<file path="src/rtl/nn_job_arbiter_if.sv">
// ---------------------------------------------------------------------------
// nn_job_arbiter_if
//   Bundles the client-side request/response signals and the neural network
//   core handshake of nn_job_arbiter.
//   slave  : arbiter view (takes requests, drives responses and the core)
//   master : environment view (clients and core)
//   Signals:
//     req_valid/req_data/req_ready   per-requester job request and accept
//     rsp_valid/rsp_data/rsp_error   one-hot response strobe, result, timeout flag
//     nn_start/nn_input_data         launch pulse and job inputs to the core
//     nn_output_data/nn_valid_out    core result and result strobe
//     nn_ready                       core idle
// ---------------------------------------------------------------------------
interface nn_job_arbiter_if #(
    parameter int NUM_REQ = 4,
    parameter int IN_W    = 24,
    parameter int OUT_W   = 16
);
    logic [NUM_REQ-1:0]      req_valid;
    logic [NUM_REQ*IN_W-1:0] req_data;
    logic [NUM_REQ-1:0]      req_ready;
    logic [NUM_REQ-1:0]      rsp_valid;
    logic [OUT_W-1:0]        rsp_data;
    logic                    rsp_error;
    logic                    nn_start;
    logic [IN_W-1:0]         nn_input_data;
    logic [OUT_W-1:0]        nn_output_data;
    logic                    nn_valid_out;
    logic                    nn_ready;

    modport slave (
        input  req_valid, req_data, nn_output_data, nn_valid_out, nn_ready,
        output req_ready, rsp_valid, rsp_data, rsp_error, nn_start, nn_input_data
    );

    modport master (
        output req_valid, req_data, nn_output_data, nn_valid_out, nn_ready,
        input  req_ready, rsp_valid, rsp_data, rsp_error, nn_start, nn_input_data
    );
endinterface

</file>
<file path="src/rtl/nn_job_arbiter.sv">
// ---------------------------------------------------------------------------
// nn_job_arbiter
//   Shares a single neural network core among NUM_REQ requesters. A
//   round-robin search picks one pending request, the job is launched with a
//   one-cycle nn_start pulse, the core result is awaited and then returned
//   with a one-cycle strobe on the winning requester's rsp_valid bit.
//   Only one job is in flight at a time.
//
//   Ports:
//     clk    rising-edge clock
//     rst_n  asynchronous active-low reset
//     bus    nn_job_arbiter_if.slave (requests, responses, core handshake)
//
//   Configuration macro NN_ARB_TIMEOUT_EN:
//     defined   - a job whose result does not arrive within the timeout
//                 window is answered with rsp_data = 0 and rsp_error = 1.
//     undefined - no timeout counter; rsp_error is tied to 0.
// ---------------------------------------------------------------------------
module nn_job_arbiter #(
    parameter int NUM_REQ = 4,
    parameter int IN_W    = 24,
    parameter int OUT_W   = 16
`ifdef NN_ARB_TIMEOUT_EN
    ,
    parameter int TIMEOUT_CYC = 20
`endif
) (
    input logic             clk,
    input logic             rst_n,
    nn_job_arbiter_if.slave bus
);

    localparam int PTR_W = (NUM_REQ > 1) ? $clog2(NUM_REQ) : 1;

    typedef enum logic [1:0] {
        S_IDLE   = 2'd0,
        S_LAUNCH = 2'd1,
        S_WAIT   = 2'd2,
        S_RESP   = 2'd3
    } state_t;

    state_t             state_r;
    state_t             state_s;
    logic [PTR_W-1:0]   rr_ptr_r;
    logic [PTR_W-1:0]   gnt_r;
    logic [PTR_W-1:0]   win_s;
    logic [PTR_W-1:0]   idx_s;
    logic [PTR_W-1:0]   rr_next_s;
    logic               found_s;
    logic               hit_s;
    logic               accept_s;
    logic               wait_done_s;
    logic               tmo_hit_s;
    logic [NUM_REQ-1:0] win_onehot_s;
    logic [NUM_REQ-1:0] gnt_onehot_s;
    logic [NUM_REQ-1:0] req_ready_s;
    logic [IN_W-1:0]    win_data_s;
    logic [IN_W-1:0]    nn_input_data_r;
    logic [OUT_W-1:0]   rsp_data_r;
    logic [NUM_REQ-1:0] rsp_valid_r;
    logic               nn_start_r;

    // Round-robin search: first valid requester at or above rr_ptr, wrapping.
    always_comb begin
        found_s = 1'b0;
        win_s   = {PTR_W{1'b0}};
        idx_s   = {PTR_W{1'b0}};
        hit_s   = 1'b0;
        for (int k = 0; k < NUM_REQ; k++) begin
            idx_s   = PTR_W'((int'(rr_ptr_r) + k) % NUM_REQ);
            hit_s   = bus.req_valid[idx_s] & ~found_s;
            win_s   = hit_s ? idx_s : win_s;
            found_s = found_s | hit_s;
        end
    end

    // Select the winner's job inputs; other requesters' data is never looked at.
    always_comb begin
        win_data_s = {IN_W{1'b0}};
        for (int k = 0; k < NUM_REQ; k++) begin
            win_data_s = (PTR_W'(k) == win_s) ? bus.req_data[k*IN_W +: IN_W] : win_data_s;
        end
    end

    // Grant decode; rst_n gates req_ready so no accept is offered during reset.
    always_comb begin
        win_onehot_s = {{(NUM_REQ-1){1'b0}}, 1'b1} << win_s;
        gnt_onehot_s = {{(NUM_REQ-1){1'b0}}, 1'b1} << gnt_r;
        rr_next_s    = (win_s == PTR_W'(NUM_REQ - 1)) ? {PTR_W{1'b0}} : win_s + PTR_W'(1);
        accept_s     = rst_n & (state_r == S_IDLE) & bus.nn_ready & found_s;
        req_ready_s  = accept_s ? win_onehot_s : {NUM_REQ{1'b0}};
        wait_done_s  = (state_r == S_WAIT) & (bus.nn_valid_out | tmo_hit_s);
    end

    // Next-state logic of the job sequencer.
    always_comb begin
        state_s = state_r;
        case (state_r)
            S_IDLE:   state_s = accept_s ? S_LAUNCH : S_IDLE;
            S_LAUNCH: state_s = S_WAIT;
            S_WAIT:   state_s = wait_done_s ? S_RESP : S_WAIT;
            S_RESP:   state_s = S_IDLE;
            default:  state_s = S_IDLE;
        endcase
    end

    // State, grant bookkeeping and registered outputs.
    always_ff @(posedge clk or negedge rst_n) begin
        if (!rst_n) begin
            state_r         <= S_IDLE;
            rr_ptr_r        <= {PTR_W{1'b0}};
            gnt_r           <= {PTR_W{1'b0}};
            nn_input_data_r <= {IN_W{1'b0}};
            rsp_data_r      <= {OUT_W{1'b0}};
            rsp_valid_r     <= {NUM_REQ{1'b0}};
            nn_start_r      <= 1'b0;
        end else begin
            state_r     <= state_s;
            nn_start_r  <= accept_s;
            rsp_valid_r <= wait_done_s ? gnt_onehot_s : {NUM_REQ{1'b0}};
            if (accept_s) begin
                rr_ptr_r        <= rr_next_s;
                gnt_r           <= win_s;
                nn_input_data_r <= win_data_s;
            end
            if (wait_done_s) begin
                // A real result wins over a timeout hitting in the same cycle.
                rsp_data_r <= bus.nn_valid_out ? bus.nn_output_data : {OUT_W{1'b0}};
            end
        end
    end

`ifdef NN_ARB_TIMEOUT_EN
    localparam int CNT_W = (TIMEOUT_CYC > 0) ? $clog2(TIMEOUT_CYC + 1) : 1;

    logic [CNT_W-1:0] tmo_cnt_r;
    logic             rsp_error_r;

    // The count is 0 in the first WAIT cycle, so the abort lands TIMEOUT_CYC+2 cycles after nn_start.
    assign tmo_hit_s = (state_r == S_WAIT) & ~bus.nn_valid_out & (tmo_cnt_r == CNT_W'(TIMEOUT_CYC));

    // WAIT-cycle counter and the error flag that qualifies the response.
    always_ff @(posedge clk or negedge rst_n) begin
        if (!rst_n) begin
            tmo_cnt_r   <= {CNT_W{1'b0}};
            rsp_error_r <= 1'b0;
        end else begin
            if (state_r == S_LAUNCH) begin
                tmo_cnt_r <= {CNT_W{1'b0}};
            end else if ((state_r == S_WAIT) && !wait_done_s) begin
                tmo_cnt_r <= tmo_cnt_r + CNT_W'(1);
            end
            if (wait_done_s) begin
                rsp_error_r <= tmo_hit_s;
            end
        end
    end

    assign bus.rsp_error = rsp_error_r;
`else
    assign tmo_hit_s     = 1'b0;
    assign bus.rsp_error = 1'b0;
`endif

    assign bus.req_ready     = req_ready_s;
    assign bus.rsp_valid     = rsp_valid_r;
    assign bus.rsp_data      = rsp_data_r;
    assign bus.nn_start      = nn_start_r;
    assign bus.nn_input_data = nn_input_data_r;

endmodule

</file>
<file path="src/flat_wrapper.sv">
// flat-port wrapper written by rule: the top's interface ports become plain ports
module nn_job_arbiter_flat 
#(
    parameter int NUM_REQ = 4,
    parameter int IN_W    = 24,
    parameter int OUT_W   = 16

)
  (clk, rst_n, bus_req_valid, bus_req_data, bus_nn_output_data, bus_nn_valid_out, bus_nn_ready, bus_req_ready, bus_rsp_valid, bus_rsp_data, bus_rsp_error, bus_nn_start, bus_nn_input_data);
  nn_job_arbiter_if #(.NUM_REQ(NUM_REQ), .IN_W(IN_W), .OUT_W(OUT_W)) bus_i ();
  input logic clk;
  input logic rst_n;
  input wire logic [$bits(bus_i.req_valid)-1:0] bus_req_valid;
  input wire logic [$bits(bus_i.req_data)-1:0] bus_req_data;
  input wire logic [$bits(bus_i.nn_output_data)-1:0] bus_nn_output_data;
  input wire logic [$bits(bus_i.nn_valid_out)-1:0] bus_nn_valid_out;
  input wire logic [$bits(bus_i.nn_ready)-1:0] bus_nn_ready;
  output wire logic [$bits(bus_i.req_ready)-1:0] bus_req_ready;
  output wire logic [$bits(bus_i.rsp_valid)-1:0] bus_rsp_valid;
  output wire logic [$bits(bus_i.rsp_data)-1:0] bus_rsp_data;
  output wire logic [$bits(bus_i.rsp_error)-1:0] bus_rsp_error;
  output wire logic [$bits(bus_i.nn_start)-1:0] bus_nn_start;
  output wire logic [$bits(bus_i.nn_input_data)-1:0] bus_nn_input_data;
  assign bus_i.req_valid = bus_req_valid;
  assign bus_i.req_data = bus_req_data;
  assign bus_i.nn_output_data = bus_nn_output_data;
  assign bus_i.nn_valid_out = bus_nn_valid_out;
  assign bus_i.nn_ready = bus_nn_ready;
  assign bus_req_ready = bus_i.req_ready;
  assign bus_rsp_valid = bus_i.rsp_valid;
  assign bus_rsp_data = bus_i.rsp_data;
  assign bus_rsp_error = bus_i.rsp_error;
  assign bus_nn_start = bus_i.nn_start;
  assign bus_nn_input_data = bus_i.nn_input_data;
  nn_job_arbiter #(.NUM_REQ(NUM_REQ), .IN_W(IN_W), .OUT_W(OUT_W)) u_core (.clk(clk), .rst_n(rst_n), .bus(bus_i));
endmodule
</file>
<file path="config.mk">
export PLATFORM = asap7
export DESIGN_NAME = nn_job_arbiter_flat
export DESIGN_NICKNAME = d
export VERILOG_FILES = /design/src/rtl/nn_job_arbiter_if.sv /design/src/rtl/nn_job_arbiter.sv /design/src/flat_wrapper.sv
export SDC_FILE = /design/constraint.sdc
export NUM_CORES = 1
export LEC_CHECK = 0
export BUFFER_PORTS_ARGS = -buffer_cell BUFx2_ASAP7_75t_R
export CELL_PAD_IN_SITES_DETAIL_PLACEMENT = 0
export CELL_PAD_IN_SITES_GLOBAL_PLACEMENT = 1
export CORE_MARGIN = 3
export CORE_UTILIZATION = 40
export CORNER = BC
export DETAILED_ROUTE_END_ITERATION = 12
export GPL_ROUTABILITY_DRIVEN = 0
export PLACE_DENSITY_LB_ADDON = 0.3
export SYNTH_ARGS = -nofsm -noshare
export SYNTH_HDL_FRONTEND = slang
export SYNTH_SLANG_ARGS = --single-unit
</file>
<file path="constraint.sdc">
# times in ps, capacitances in fF
create_clock -name clk -period 380 [get_ports clk]
set_input_delay 57 -clock clk [delete_from_list [all_inputs] [get_ports clk]]
set_output_delay 57 -clock clk [all_outputs]
set_load 0.5 [all_outputs]
</file>
* After elaboration in Yosys (flattened, before gate mapping) *
Cells that the tools add are included.

storage, ports and cells
  register bits = 51
  word-level logic and storage cells = 62
  output and inout port bits = 50

cells by class
  muxes and demuxes = 23
  eq/ne operators = 7
  bitwise logic cells = 13
  add/sub/neg operators = 4
  reductions and logical operators = 2
  shift operators = 2
  order comparisons = 4

operators by type and width
  kind                   count
  $mux W24               4
  $mux W16               1
  $lt A2 B3 Y1 const B   4
  $mux W2                5
  $bmux W1 S2            4
  $mux W4                2
  $pmux W2 S4            1
  $shl A1 B2 Y4 const A  2
  $and A1 B1 Y1          7
  $eq A2 B2 Y1 const B   3
  $mux W1                6
  $add A2 B1 Y2 const B  2
  $add A2 B2 Y2 const B  2
  $eq A2 B2 Y1 const A   2
  $logic_not A2 Y1       2
  $not A1 Y1             3
  $or A1 B1 Y1           3
  $eq A1 B2 Y1 const A   1
  $eq A2 B1 Y1 const B   1

* Depth between registers and ports, before layout *
Gate-level depths: netlist of run 1.

  depth after elaboration = 16
  mapped depth = 7

* Worst setup path after synthesis of run 1 *
OpenSTA, ideal clock, no wires.

  path type = input to output
  from = in bus_req_valid[3]
  to = out bus_req_ready[1]
  cell stages on the path = 7
  setup slack = 142.2 ps
  required time = 323.0 ps
  buffers on the path = 2
  arrival = 180.8 ps
  cell sequence = BUFx6f OR2x6 OR3x2 NAND2x2 INVx4 BUFx6f AND2x2

on the way
  word-level cells in the longest chain between the ends = 13
  elaborated cells on any way between the ends = 24
  those cells by class = 1 x shift; 13 x mux; 10 x bitwise

ends and longest elaborated chain
  item                           RTL line              RTL
  from (decl)                    flat_wrapper.sv:13    input wire logic [$bits(bus_i.req_valid)-1:0] bus_req_valid;
  $bmux W1 S2                    nn_job_arbiter.sv:71  hit_s = bus.req_valid[idx_s] & ~found_s;
  $mux W1 (implied by the code)  nn_job_arbiter.sv:71
  $not A1 Y1                     nn_job_arbiter.sv:71
  $and A1 B1 Y1                  nn_job_arbiter.sv:71
  $or A1 B1 Y1                   nn_job_arbiter.sv:73  found_s = found_s | hit_s;
  $not A1 Y1                     nn_job_arbiter.sv:71
  $and A1 B1 Y1                  nn_job_arbiter.sv:71
  $or A1 B1 Y1                   nn_job_arbiter.sv:73
  $not A1 Y1                     nn_job_arbiter.sv:71
  $and A1 B1 Y1                  nn_job_arbiter.sv:71
  $or A1 B1 Y1 (*)               nn_job_arbiter.sv:73
  $and A1 B1 Y1 (*)              nn_job_arbiter.sv:90  accept_s = rst_n & (state_r == S_IDLE) & bus.nn_ready & found_s;
  net u_core.accept_s            nn_job_arbiter.sv:51  logic accept_s;
  $mux W4 (*)                    nn_job_arbiter.sv:91  req_ready_s = accept_s ? win_onehot_s : {NUM_REQ{1'b0}};
  to (decl)                      flat_wrapper.sv:18    output wire logic [$bits(bus_i.req_ready)-1:0] bus_req_ready;

Mark *: on every way through the listed nets, which the timed path passes. The rest lies on a longest branch. The select of a mux whose other input is x is not followed.

* Worst setup path in the final report of run 1 *
  from = in bus_req_valid[3]
  to = out bus_req_ready[1]

on the way
  word-level cells in the longest chain between the ends = 13
  elaborated cells on any way between the ends = 24
  those cells by class = 1 x shift; 13 x mux; 10 x bitwise

ends and longest elaborated chain
  item                                                   RTL line
  $bmux W1 S2                                            nn_job_arbiter.sv:71
  $mux W1 (implied by the code)                          nn_job_arbiter.sv:71
  $not A1 Y1                                             nn_job_arbiter.sv:71
  $and A1 B1 Y1                                          nn_job_arbiter.sv:71
  $or A1 B1 Y1                                           nn_job_arbiter.sv:73
  $not A1 Y1                                             nn_job_arbiter.sv:71
  $and A1 B1 Y1                                          nn_job_arbiter.sv:71
  $or A1 B1 Y1                                           nn_job_arbiter.sv:73
  $not A1 Y1                                             nn_job_arbiter.sv:71
  $and A1 B1 Y1                                          nn_job_arbiter.sv:71
  $mux W2 / $or A1 B1 Y1 (equally long branches)         nn_job_arbiter.sv:72, nn_job_arbiter.sv:73
  $shl A1 B2 Y4 / $and A1 B1 Y1 (equally long branches)  nn_job_arbiter.sv:87, nn_job_arbiter.sv:90
  $mux W4 (*)                                            nn_job_arbiter.sv:91

Every way passes the cells marked *; elsewhere a longest branch is shown, timed or not. The select of a mux whose other input is x is not followed.

==> metrics.md, run 1 <==
| Metric | Value |
|---|---|
| Status | `finished, final reports clean` |
| Max VDD drop | `slightly below 7 mV` |
| Post-synthesis sequential area ratio | `around two fifths` |
| Top cell type's share of synthesized area | `between 40% and 50%` |
| DRC violations left | `0` |
| Simple-Gate Fraction of Synth Area | `7.75%` |
| First-pass GRT wire length | `~2400 um` |
| Clk slew on worst S/H paths | `24 ps` |
| Final Cell Area | `between 60 and 70 sq um` |
| Die W | `16.9 um` |
| Area after DPL | `between 60 and 70 sq um` |
| Wire length per cell | `roughly 2.7 um` |
| Port bufs | `168` |
| Crit end category | `output pin` |
| Initial Util | `a little over two fifths` |
| XOR/XNOR share of the synthesized area | `less than 1%` |
| Worst EP required | `323 ps` |
| Sink Count | `51` |
| Max-Cap Viols | `0` |
| RSZ-0062 raised after global routing | `false` |
| Total Wirelength | `around 1700 um` |
| Hold Path Class | `in -> reg` |
| Max-slew violation count | `0` |
| Die area | `287 sq um` |
| Mapped Avg Cell Area | `about 0.14 sq um` |
| Yosys reg bits | `51` |
| ANT nets after route | `0` |
| CTS tree | `built` |
| Commonest cells after routing, fill and taps aside | `BUFx2, INVx1, OA211x2` |
| Largest area contributor in the netlist | `DFFASRHQNx1` |
| Critical Path Fanout Max | `34` |
| Crit path kind | `in -> out` |
| Die Span Y | `between 15 and 20 um` |
| Vias | `4,310` |
| Synth Warn # | `1` |
| Worst Path Arrival | `around 270 ps` |
| DRT Pass-1 Iters | `4` |
| Synth Instances | `between 300 and 400` |
| FMAX | `approximately 3000 MHz` |
| Setup_tns | `0 ps` |
| Ports | `170` |
| Synth cell types | `27` |
| Crit share post-route | `between 80% and 90%` |
| Setup Skew | `about 3.3 ps` |
| Vias/cell | `6.97` |
| Post-CTS Hold Buffers | `0` |
| Worst hold slack | `around 21 ps` |
| Relative slew slack | `a little over 60%` |
| Setup Fix Bufs, Post-CTS | `0` |
| Crit start category | `input port` |
| N_diodes | `0` |
| Area Growth Syn to Fin | `32.3%` |
| Fin nets | `roughly 660` |
| Commonest non-fill, non-tap cell in the layout | `BUFx2` |
| Core box area | `about 110 sq um` |
| Post-synthesis compound-gate area fraction | `between 40% and 50%` |
| Share of cells above drive strength 1 | `55.6%` |
| Inserted Clock Buffers | `5` |
| Vias in the first global route | `approximately 4,000` |
| Skew-Pair Late Insertion Delay | `between 40 and 50 ps` |
| Setup-failing EPs final | `0` |
| Largest cells by area after synthesis | `DFFASRHQNx1, OA211x2, AO221x1` |
| Post-detail-place hpwl | `1340 um` |
| Main combinational cell family by area after synthesis | `compound AO/OA/AOI/OAI gates` |
| Iter 0 DRT Violations | `roughly 100` |
| PD cells | `~18,000 nW/um^2` |
| Util after Layout | `between 50 and 60%` |
| Final hold vios | `0` |
| PostCTS Resize Cnt | `0` |
| Bufs on Longest Clock Path | `2` |
| Worst Tran Pin Value | `about 120 ps` |
| Leakage | `between 20 and 30 nW` |
| # rows | `39` |
| Total gr overflow | `0` |
| Root Buffer | `BUFx4` |
| Largest net degree at the start of global routing | `52` |
| H-tree depth | `2` |
| Tot GR Track Use | `under 10%` |
| Adder-cell share of the synthesized area | `0%` |
| Final critical-path required period | `approximately 330 ps` |
| Synthesized cell area | `~48 sq um` |
-- layer usage --
metal  routed length, um  global-route usage (%)  share of wire [%]  vias up
M1                     -                       -                  -     1582
M2                   505                    11.9                 30     2226
M3                   591                    9.98                 35      364
M4                   322                    5.77                 19      130
M5                   273                    6.47                 16        4
M6                     0                       0                  0        4
M7                     0                       0                  0        -
-- layout make-up --
type,instances,area [sq um]
clock buffer,5,0.510
multi-input combinational,202,23.0
fill,654,51.0
tap,78,2.27
sequential,51,19.3
clock inverter,3,0.729
inverter,55,2.49
timing repair buffer,172,12.6
tie,52,2.27
-- Yosys cell counts --
master       number
OR3x2             1
NAND2x2           3
OAI21x1           4
BUFx2            17
INVx4             2
AND3x1           10
AO21x1           24
INVx1            53
BUFx3             7
OA22x2           24
BUFx4f            1
OR3x1             1
BUFx6f            6
NAND2x1           2
OA211x2          52
TIEHIx1           1
XOR2x2            1
AO221x1          24
OA21x2           32
AND4x1            1
AND2x2            3
AO221x2           1
NOR2x1           17
DFFASRHQNx1      51
TIELOx1           1
AO32x1            1
OR2x6             1
-- cell families after synthesis --
logic type / count (synthesis)
AND/OR/NAND/NOR: 39
buffers and inverters: 86
AO/OA/AOI/OAI: 162
XOR/XNOR: 1
flip-flops: 51
other: 2
-- flip-flops by register name, summed over array words and instances, names as in the netlist --
| name | flops |
|---|---|
| u_core.bus.rsp_valid | 4 |
| u_core.gnt_r | 2 |
| u_core.state_r | 2 |
| u_core.bus.rsp_data | 16 |
| u_core.rr_ptr_r | 2 |
| u_core.bus.nn_start | 1 |
| u_core.bus.nn_input_data | 24 |
-- worst max-delay path, stage by stage --
cell	delay, ps
BUFx2	20
OR2x6	30
OR3x2	31
NAND2x2	36
INVx4	34
AND2x2	30
BUFx2	14
-- path summary, 6_finish.rpt --
path,cells after the start,endpoint,slack [ps],start
setup / recovery,7,bus_req_ready[1],53,bus_req_valid[3]
hold / removal,2,u_core.bus.rsp_data[0],21,bus_nn_output_data[0]
setup reg to reg,5,u_core.rr_ptr_r[0],156,u_core.state_r[0]
hold reg to reg,1,u_core.bus.rsp_valid[1],43,u_core.gnt_r[1]
max in group asynchronous,2,u_core.bus.nn_input_data[9],308,rst_n
min in group asynchronous,2,u_core.state_r[0],40,rst_n
-- metrics by stage --
stage,setup WS [ps],total power [W],std cells
4_1_cts,62.0,0.00116,618
3_5_place_dp,61.9,0.00104,610
2_1_floorplan,142,0.000889,391
3_3_place_gp,66.3,0.00104,610
6_report,52.8,0.00115,618
5_1_grt,54.2,0.00120,618
-- power breakdown --
part	total [W]	switching, W	internal [W]
clock network	0.000116	0.0000766	0.0000390
registers	0.000398	0.0000593	0.000339
logic	0.000633	0.000289	0.000344
(Power assumes the default switching activity.)
==> run 2: changes to the inputs <==
Settings changed: CORE_MARGIN 3 to default.
==> run 2 against run 1 <==
Compared with the run above: first-iteration DRC count rose by 22%; cell area fell by 0.21%; combinational power fell by 0.6%; routed wire length fell by 20%; critical path depth did not move; final cell count rose by 0.32%; count of clock-buffer cells in the layout did not move; non-clock buffer count did not move; clock skew rose by 0.79 ps; die area fell by 42%; power fell by 0.26%.
==> metrics.md, run 2 (synthesis gave the netlist of run 1 again) <==
| Metric | Value |
|---|---|
| Status | `finished, final reports clean` |
| Net Sw Frac | `a little under two fifths` |
| PD cells | `between 15,000 and 20,000 nW/um^2` |
| DRC violations left | `0` |
| Worst Tran Pin Value | `between 100 and 150 ps` |
| Final critical-path required period | `roughly 320 ps` |
| Initial Util | `approximately two fifths` |
| Post-detail-place hpwl | `around 1000 um` |
| Vias/cell | `between 7 and 8` |
| Post-route M2 wirelength | `about 490 um` |
| Crit start category | `input port` |
| CTS tree | `built` |
| Internal power | `0.000722 W` |
| PostCTS Resize Cnt | `0` |
| Relative slew slack | `roughly 55%` |
| Worst path depth | `7` |
| Iter 0 DRT Violations | `~120` |
| Post-CTS Hold Buffers | `0` |
| Largest net degree at the start of global routing | `52` |
| Tot GR Track Use | `9.62%` |
| Crit path kind | `in -> out` |
| ANT nets after route | `0` |
| Net Sw Power | `around 0.00042 W` |
| First-pass GRT wire length | `a little over 2000 um` |
| Setup Skew | `4.13 ps` |
| Root Buffer | `BUFx4` |
| Commonest cells after routing, fill and taps aside | `BUFx2, INVx1, OA211x2` |
| Fin cells | `between 600 and 700` |
| Crit-path cells | `BUFx2 > OR2x6 > OR3x2 > NAND2x2 > INVx4 > AND2x2 > BUFx2` |
| Crit share post-route | `between 80% and 90%` |
| Max VDD drop | `~6.3 mV` |
| Total Wirelength | `between 1000 and 1500 um` |
| Final hold vios | `0` |
| Multi-input gate area | `23.0 sq um` |
| Critical Path Fanout Max | `34` |
| FMAX | `~3200 MHz` |
| Fill cells | `approximately 710` |
| Max-Cap Viols | `0` |
| Flop pwr share | `about a third` |
| Most Frequent Cell on Critical Path | `BUFx2` |
| Share of cells above drive strength 1 | `55.6%` |
| CP bufs+invs | `3` |
| # rows | `40` |
| Inserted Clock Buffers | `5` |
| H-tree depth | `2` |
| Placed insts | `just over 600` |
| M4 wire length | `around 160 um` |
| DRT Pass-1 Iters | `4` |
| Worst EP required | `approximately 320 ps` |
| Leakage | `29.2 nW` |
| DR WL M3 | `596 um` |
| Worst Path Arrival | `between 200 and 300 ps` |
| Setup_tns | `0 ps` |
| Overall power | `roughly 0.0011 W` |
| Max-slew violation count | `0` |
| Port bufs | `approximately 170` |
| Comb power frac | `between 50% and 60%` |
| Ports | `170` |
| Largest register FFs | `24` |
| Hold Path Class | `in -> reg` |
| Clk slew on worst S/H paths | `24 ps` |
| RSZ-0062 raised after global routing | `false` |
| Bufs on Longest Clock Path | `2` |
| Sink Count | `51` |
| Core box area | `roughly 120 sq um` |
| Die area | `roughly 170 sq um` |
| Area Growth Syn to Fin | `32.1%` |
| Seq. cell area | `around 19 sq um` |
| Die Span Y | `12.9 um` |
| Setup-failing EPs final | `0` |
| Total gr overflow | `0` |
| Clk pwr share | `roughly 10%` |
| Hold depth | `2` |
| Skew-Pair Late Insertion Delay | `approximately 46 ps` |
| Slowest stage delay, CP | `~38 ps` |
| Die W | `12.9 um` |
| N_diodes | `0` |
| Vias in the first global route | `just over 4,000` |
| Vias | `between 4,000 and 5,000` |
| Setup Fix Bufs, Post-CTS | `0` |
| Wire length per cell | `between 2 and 2.5 um` |
| Top delay family on crit path | `simple AND/OR/NAND/NOR gates` |
| Fin nets | `between 600 and 700` |
| Worst r2r path cells | `5` |
| Crit end category | `output pin` |
| Commonest non-fill, non-tap cell in the layout | `BUFx2` |
| Slowest-stage cell, CP | `INVx4` |
==> run 2: cell count changes in the layout (fill, tap and decap cells not counted) <==
cell,change
CKINVDCx5p33,-2
CKINVDCx6p67,+1
INVx5,+1
==> run 2: metrics by stage <==
step	setup WS (ps)	instance area (sq um)	hold slack (ps)	utilization, %
final	64.2	63.1	20.8	53.8
after global routing	58.7	63.1	18.4	53.8
after CTS	66.4	63.1	19.8	53.8
after floorplan	142	50.0	40.1	-
after detailed placement	66.3	62.1	44.2	52.9
after global placement	66.9	62.1	43.8	52.9
==> run 2: final timing paths <==
kind / startpoint / to / slack (ps)
min in group asynchronous: rst_n / u_core.bus.nn_input_data[10] / 35
hold reg to reg: u_core.gnt_r[1] / u_core.bus.rsp_valid[0] / 45
setup reg to reg: u_core.rr_ptr_r[0] / u_core.bus.nn_input_data[22] / 157
setup / recovery: bus_req_valid[3] / bus_req_ready[1] / 64
hold / removal: bus_nn_output_data[0] / u_core.bus.rsp_data[0] / 21
max in group asynchronous: rst_n / u_core.bus.nn_input_data[17] / 304
==> run 2: per-layer routing <==
layer  part of all wire [%]  vias up  track usage (%)
M7                        0        -                0
M6                        0        0                0
M5                      8.0        0             4.52
M4                       12      121             3.75
M3                       44      385             17.8
M2                       36     2309             21.6
M1                        -     1582                -
==> run 2: final cells by class <==
cell class                      count  area share (%)
Timing Repair Buffer              172            20.0
Inverter                           55            3.95
Sequential cell                    51            30.6
Tap cell                           80            3.70
Clock buffer                        5           0.809
Clock inverter                      3           0.855
Multi-Input combinational cell    202            36.5
Tie cell                           52            3.60
==> run 2: power groups by stage <==
stage / Sequential, W / Clock (W) / Combinational (W)
after CTS: 0.000399 / 0.000119 / 0.000631
after global routing: 0.000403 / 0.000125 / 0.000660
after global placement: 0.000404 / 0 / 0.000625
after floorplan: 0.000389 / 0 / 0.000500
final: 0.000398 / 0.000117 / 0.000629
after detailed placement: 0.000405 / 0 / 0.000630
==> run 3: changes to the inputs <==
Settings changed: CORE_UTILIZATION 40 to 33.
Clock period 380 ps to 290 ps, I/O delays scaled along.
==> run 3 against run 2 <==
Compared with the run above: hold slack lost 14 ps; sequential power increased by 29%; count of clock-buffer cells in the layout stayed put; critical endpoint is now bus_req_ready[2]; final cell count up 2.1%; global-route usage decreased by 1.0 points; clock skew is 0.068 ps higher.
==> metrics.md, run 3 (synthesis gave the netlist of run 1 again) <==
| Metric | Value |
|---|---|
| Status | `finished, final reports clean` |
| Wire length per cell | `around 2.2 um` |
| Setup-failing EPs final | `0` |
| Skew-Pair Late Insertion Delay | `46 ps` |
| Overall power | `~0.0015 W` |
| Setup Skew | `around 4.2 ps` |
| Relative slew slack | `62.3%` |
| Util after Layout | `around 45%` |
| Largest register FFs | `24` |
| Fill cells | `around 800` |
| Worst Path Arrival | `approximately 240 ps` |
| Commonest non-fill, non-tap cell in the layout | `BUFx2` |
| Port bufs | `approximately 170` |
| Total Wirelength | `1400 um` |
| Post-CTS Hold Buffers | `0` |
| Max-Cap Viols | `0` |
| Die area | `between 150 and 200 sq um` |
| Crit start category | `flip-flop` |
| Vias in the first global route | `about 4,200` |
| DR WL M3 | `just over 600 um` |
| Inserted Clock Buffers | `5` |
| Hold Path Class | `in -> reg` |
| CTS tree | `built` |
| PD cells | `about 24,000 nW/um^2` |
| First-pass GRT wire length | `around 2100 um` |
| Setup_tns | `0 ps` |
| DRT Pass-1 Iters | `3` |
| Die W | `14.0 um` |
| Vias/cell | `~7` |
| Die Span Y | `about 14 um` |
| Commonest cells after routing, fill and taps aside | `BUFx2, INVx1, OA211x2` |
| Post-detail-place hpwl | `slightly above 1000 um` |
| N_diodes | `0` |
| Crit path kind | `reg -> out` |
| Max-slew violation count | `0` |
| Vias | `between 4,000 and 5,000` |
| Clk slew on worst S/H paths | `25 ps` |
| M4 wire length | `about 180 um` |
| Fin nets | `664` |
| Sink Count | `51` |
| Share of cells above drive strength 1 | `between 50% and 60%` |
| DRC violations left | `0` |
| Ports | `170` |
| Root Buffer | `BUFx4` |
| Area Growth Syn to Fin | `33.7%` |
| FMAX | `3580 MHz` |
| Post-route M2 wirelength | `~510 um` |
| Tot GR Track Use | `around 8.6%` |
| H-tree depth | `2` |
| PostCTS Resize Cnt | `0` |
| Crit share post-route | `between 90% and 100%` |
| Max VDD drop | `3.98 mV` |
| Final hold vios | `0` |
| RSZ-0062 raised after global routing | `false` |
| Critical Path Fanout Max | `17` |
| Worst EP required | `between 200 and 250 ps` |
| Largest net degree at the start of global routing | `52` |
| Crit end category | `output pin` |
| ANT nets after route | `0` |
| Worst Tran Pin Value | `approximately 120 ps` |
| Final critical-path required period | `around 280 ps` |
| Initial Util | `~34%` |
| Bufs on Longest Clock Path | `2` |
| Core box area | `around 140 sq um` |
| # rows | `44` |
| Iter 0 DRT Violations | `110` |
| Total gr overflow | `0` |
| Leakage | `between 20 and 30 nW` |
run 3: cell types whose count changed in the layout (fill, tap and decap cells not counted):
cell,previous run,this run
BUFx3,4,7
BUFx6f,0,2
run 3: where the power goes:
group,switching (W),total [W],internal (W)
Combinational,0.000388,0.000855,0.000467
Clock,0.000102,0.000154,0.0000516
Sequential,0.0000686,0.000513,0.000444
run 3: layout make-up:
class / count / area (sq um) / area share [%]
Clock buffer: 5 / 0.510 / 0.799
Tap cell: 88 / 2.57 / 4.02
Tie cell: 52 / 2.27 / 3.56
Timing Repair Buffer: 177 / 13.2 / 20.6
Clock inverter: 3 / 0.539 / 0.844
Sequential cell: 51 / 19.3 / 30.3
Multi-Input combinational cell: 202 / 23.0 / 36.0
Inverter: 55 / 2.49 / 3.90
run 3: worst paths after layout:
| path | from | endpoint | slack (ps) | cells past startpoint |
|---|---|---|---|---|
| min reg2reg | u_core.gnt_r[0] | u_core.gnt_r[0] | 44 | 1 |
| max in group asynchronous | rst_n | u_core.bus.nn_input_data[13] | 233 | 2 |
| min in group asynchronous | rst_n | u_core.bus.rsp_data[7] | 27 | 2 |
| max reg2reg | u_core.rr_ptr_r[0] | u_core.bus.nn_input_data[19] | 69 | 7 |
| min | bus_nn_output_data[13] | u_core.bus.rsp_data[13] | 7 | 2 |
| max | u_core.rr_ptr_r[0] | bus_req_ready[2] | 11 | 6 |
run 3: critical path: stages (launching register included):
cell and delay [ps]:
DFFASRHQNx1 59, BUFx6f 22, NAND2x2 10, AO21x1 21, OA21x2 37, AND3x1 24, BUFx2 13
run 3: routing by layer:
layer,vias up,share of wire (%),track usage [%]
M1,1592,-,-
M2,2261,36,18.1
M3,353,43,15.6
M4,102,13,4.59
M5,0,7.3,4.01
M6,0,0,0
M7,-,0,0
run 3: metrics by stage:
stage                     instances  hold WS (ps)  area [sq um]  setup WS, ps
after floorplan                 391          26.6          50.0          79.2
after global placement          622          43.2          62.5          46.0
after detailed placement        622          43.6          62.5          44.9
after CTS                       630          6.12          63.5          3.22
after global routing            633          4.52          63.9          3.80
final                           633          6.80          63.9          10.6
run 3: timing repair:
item	CTS	global route
setup buffers	0	3
endpoints found under the hold margin	0	0
endpoints found under the setup margin	0	1
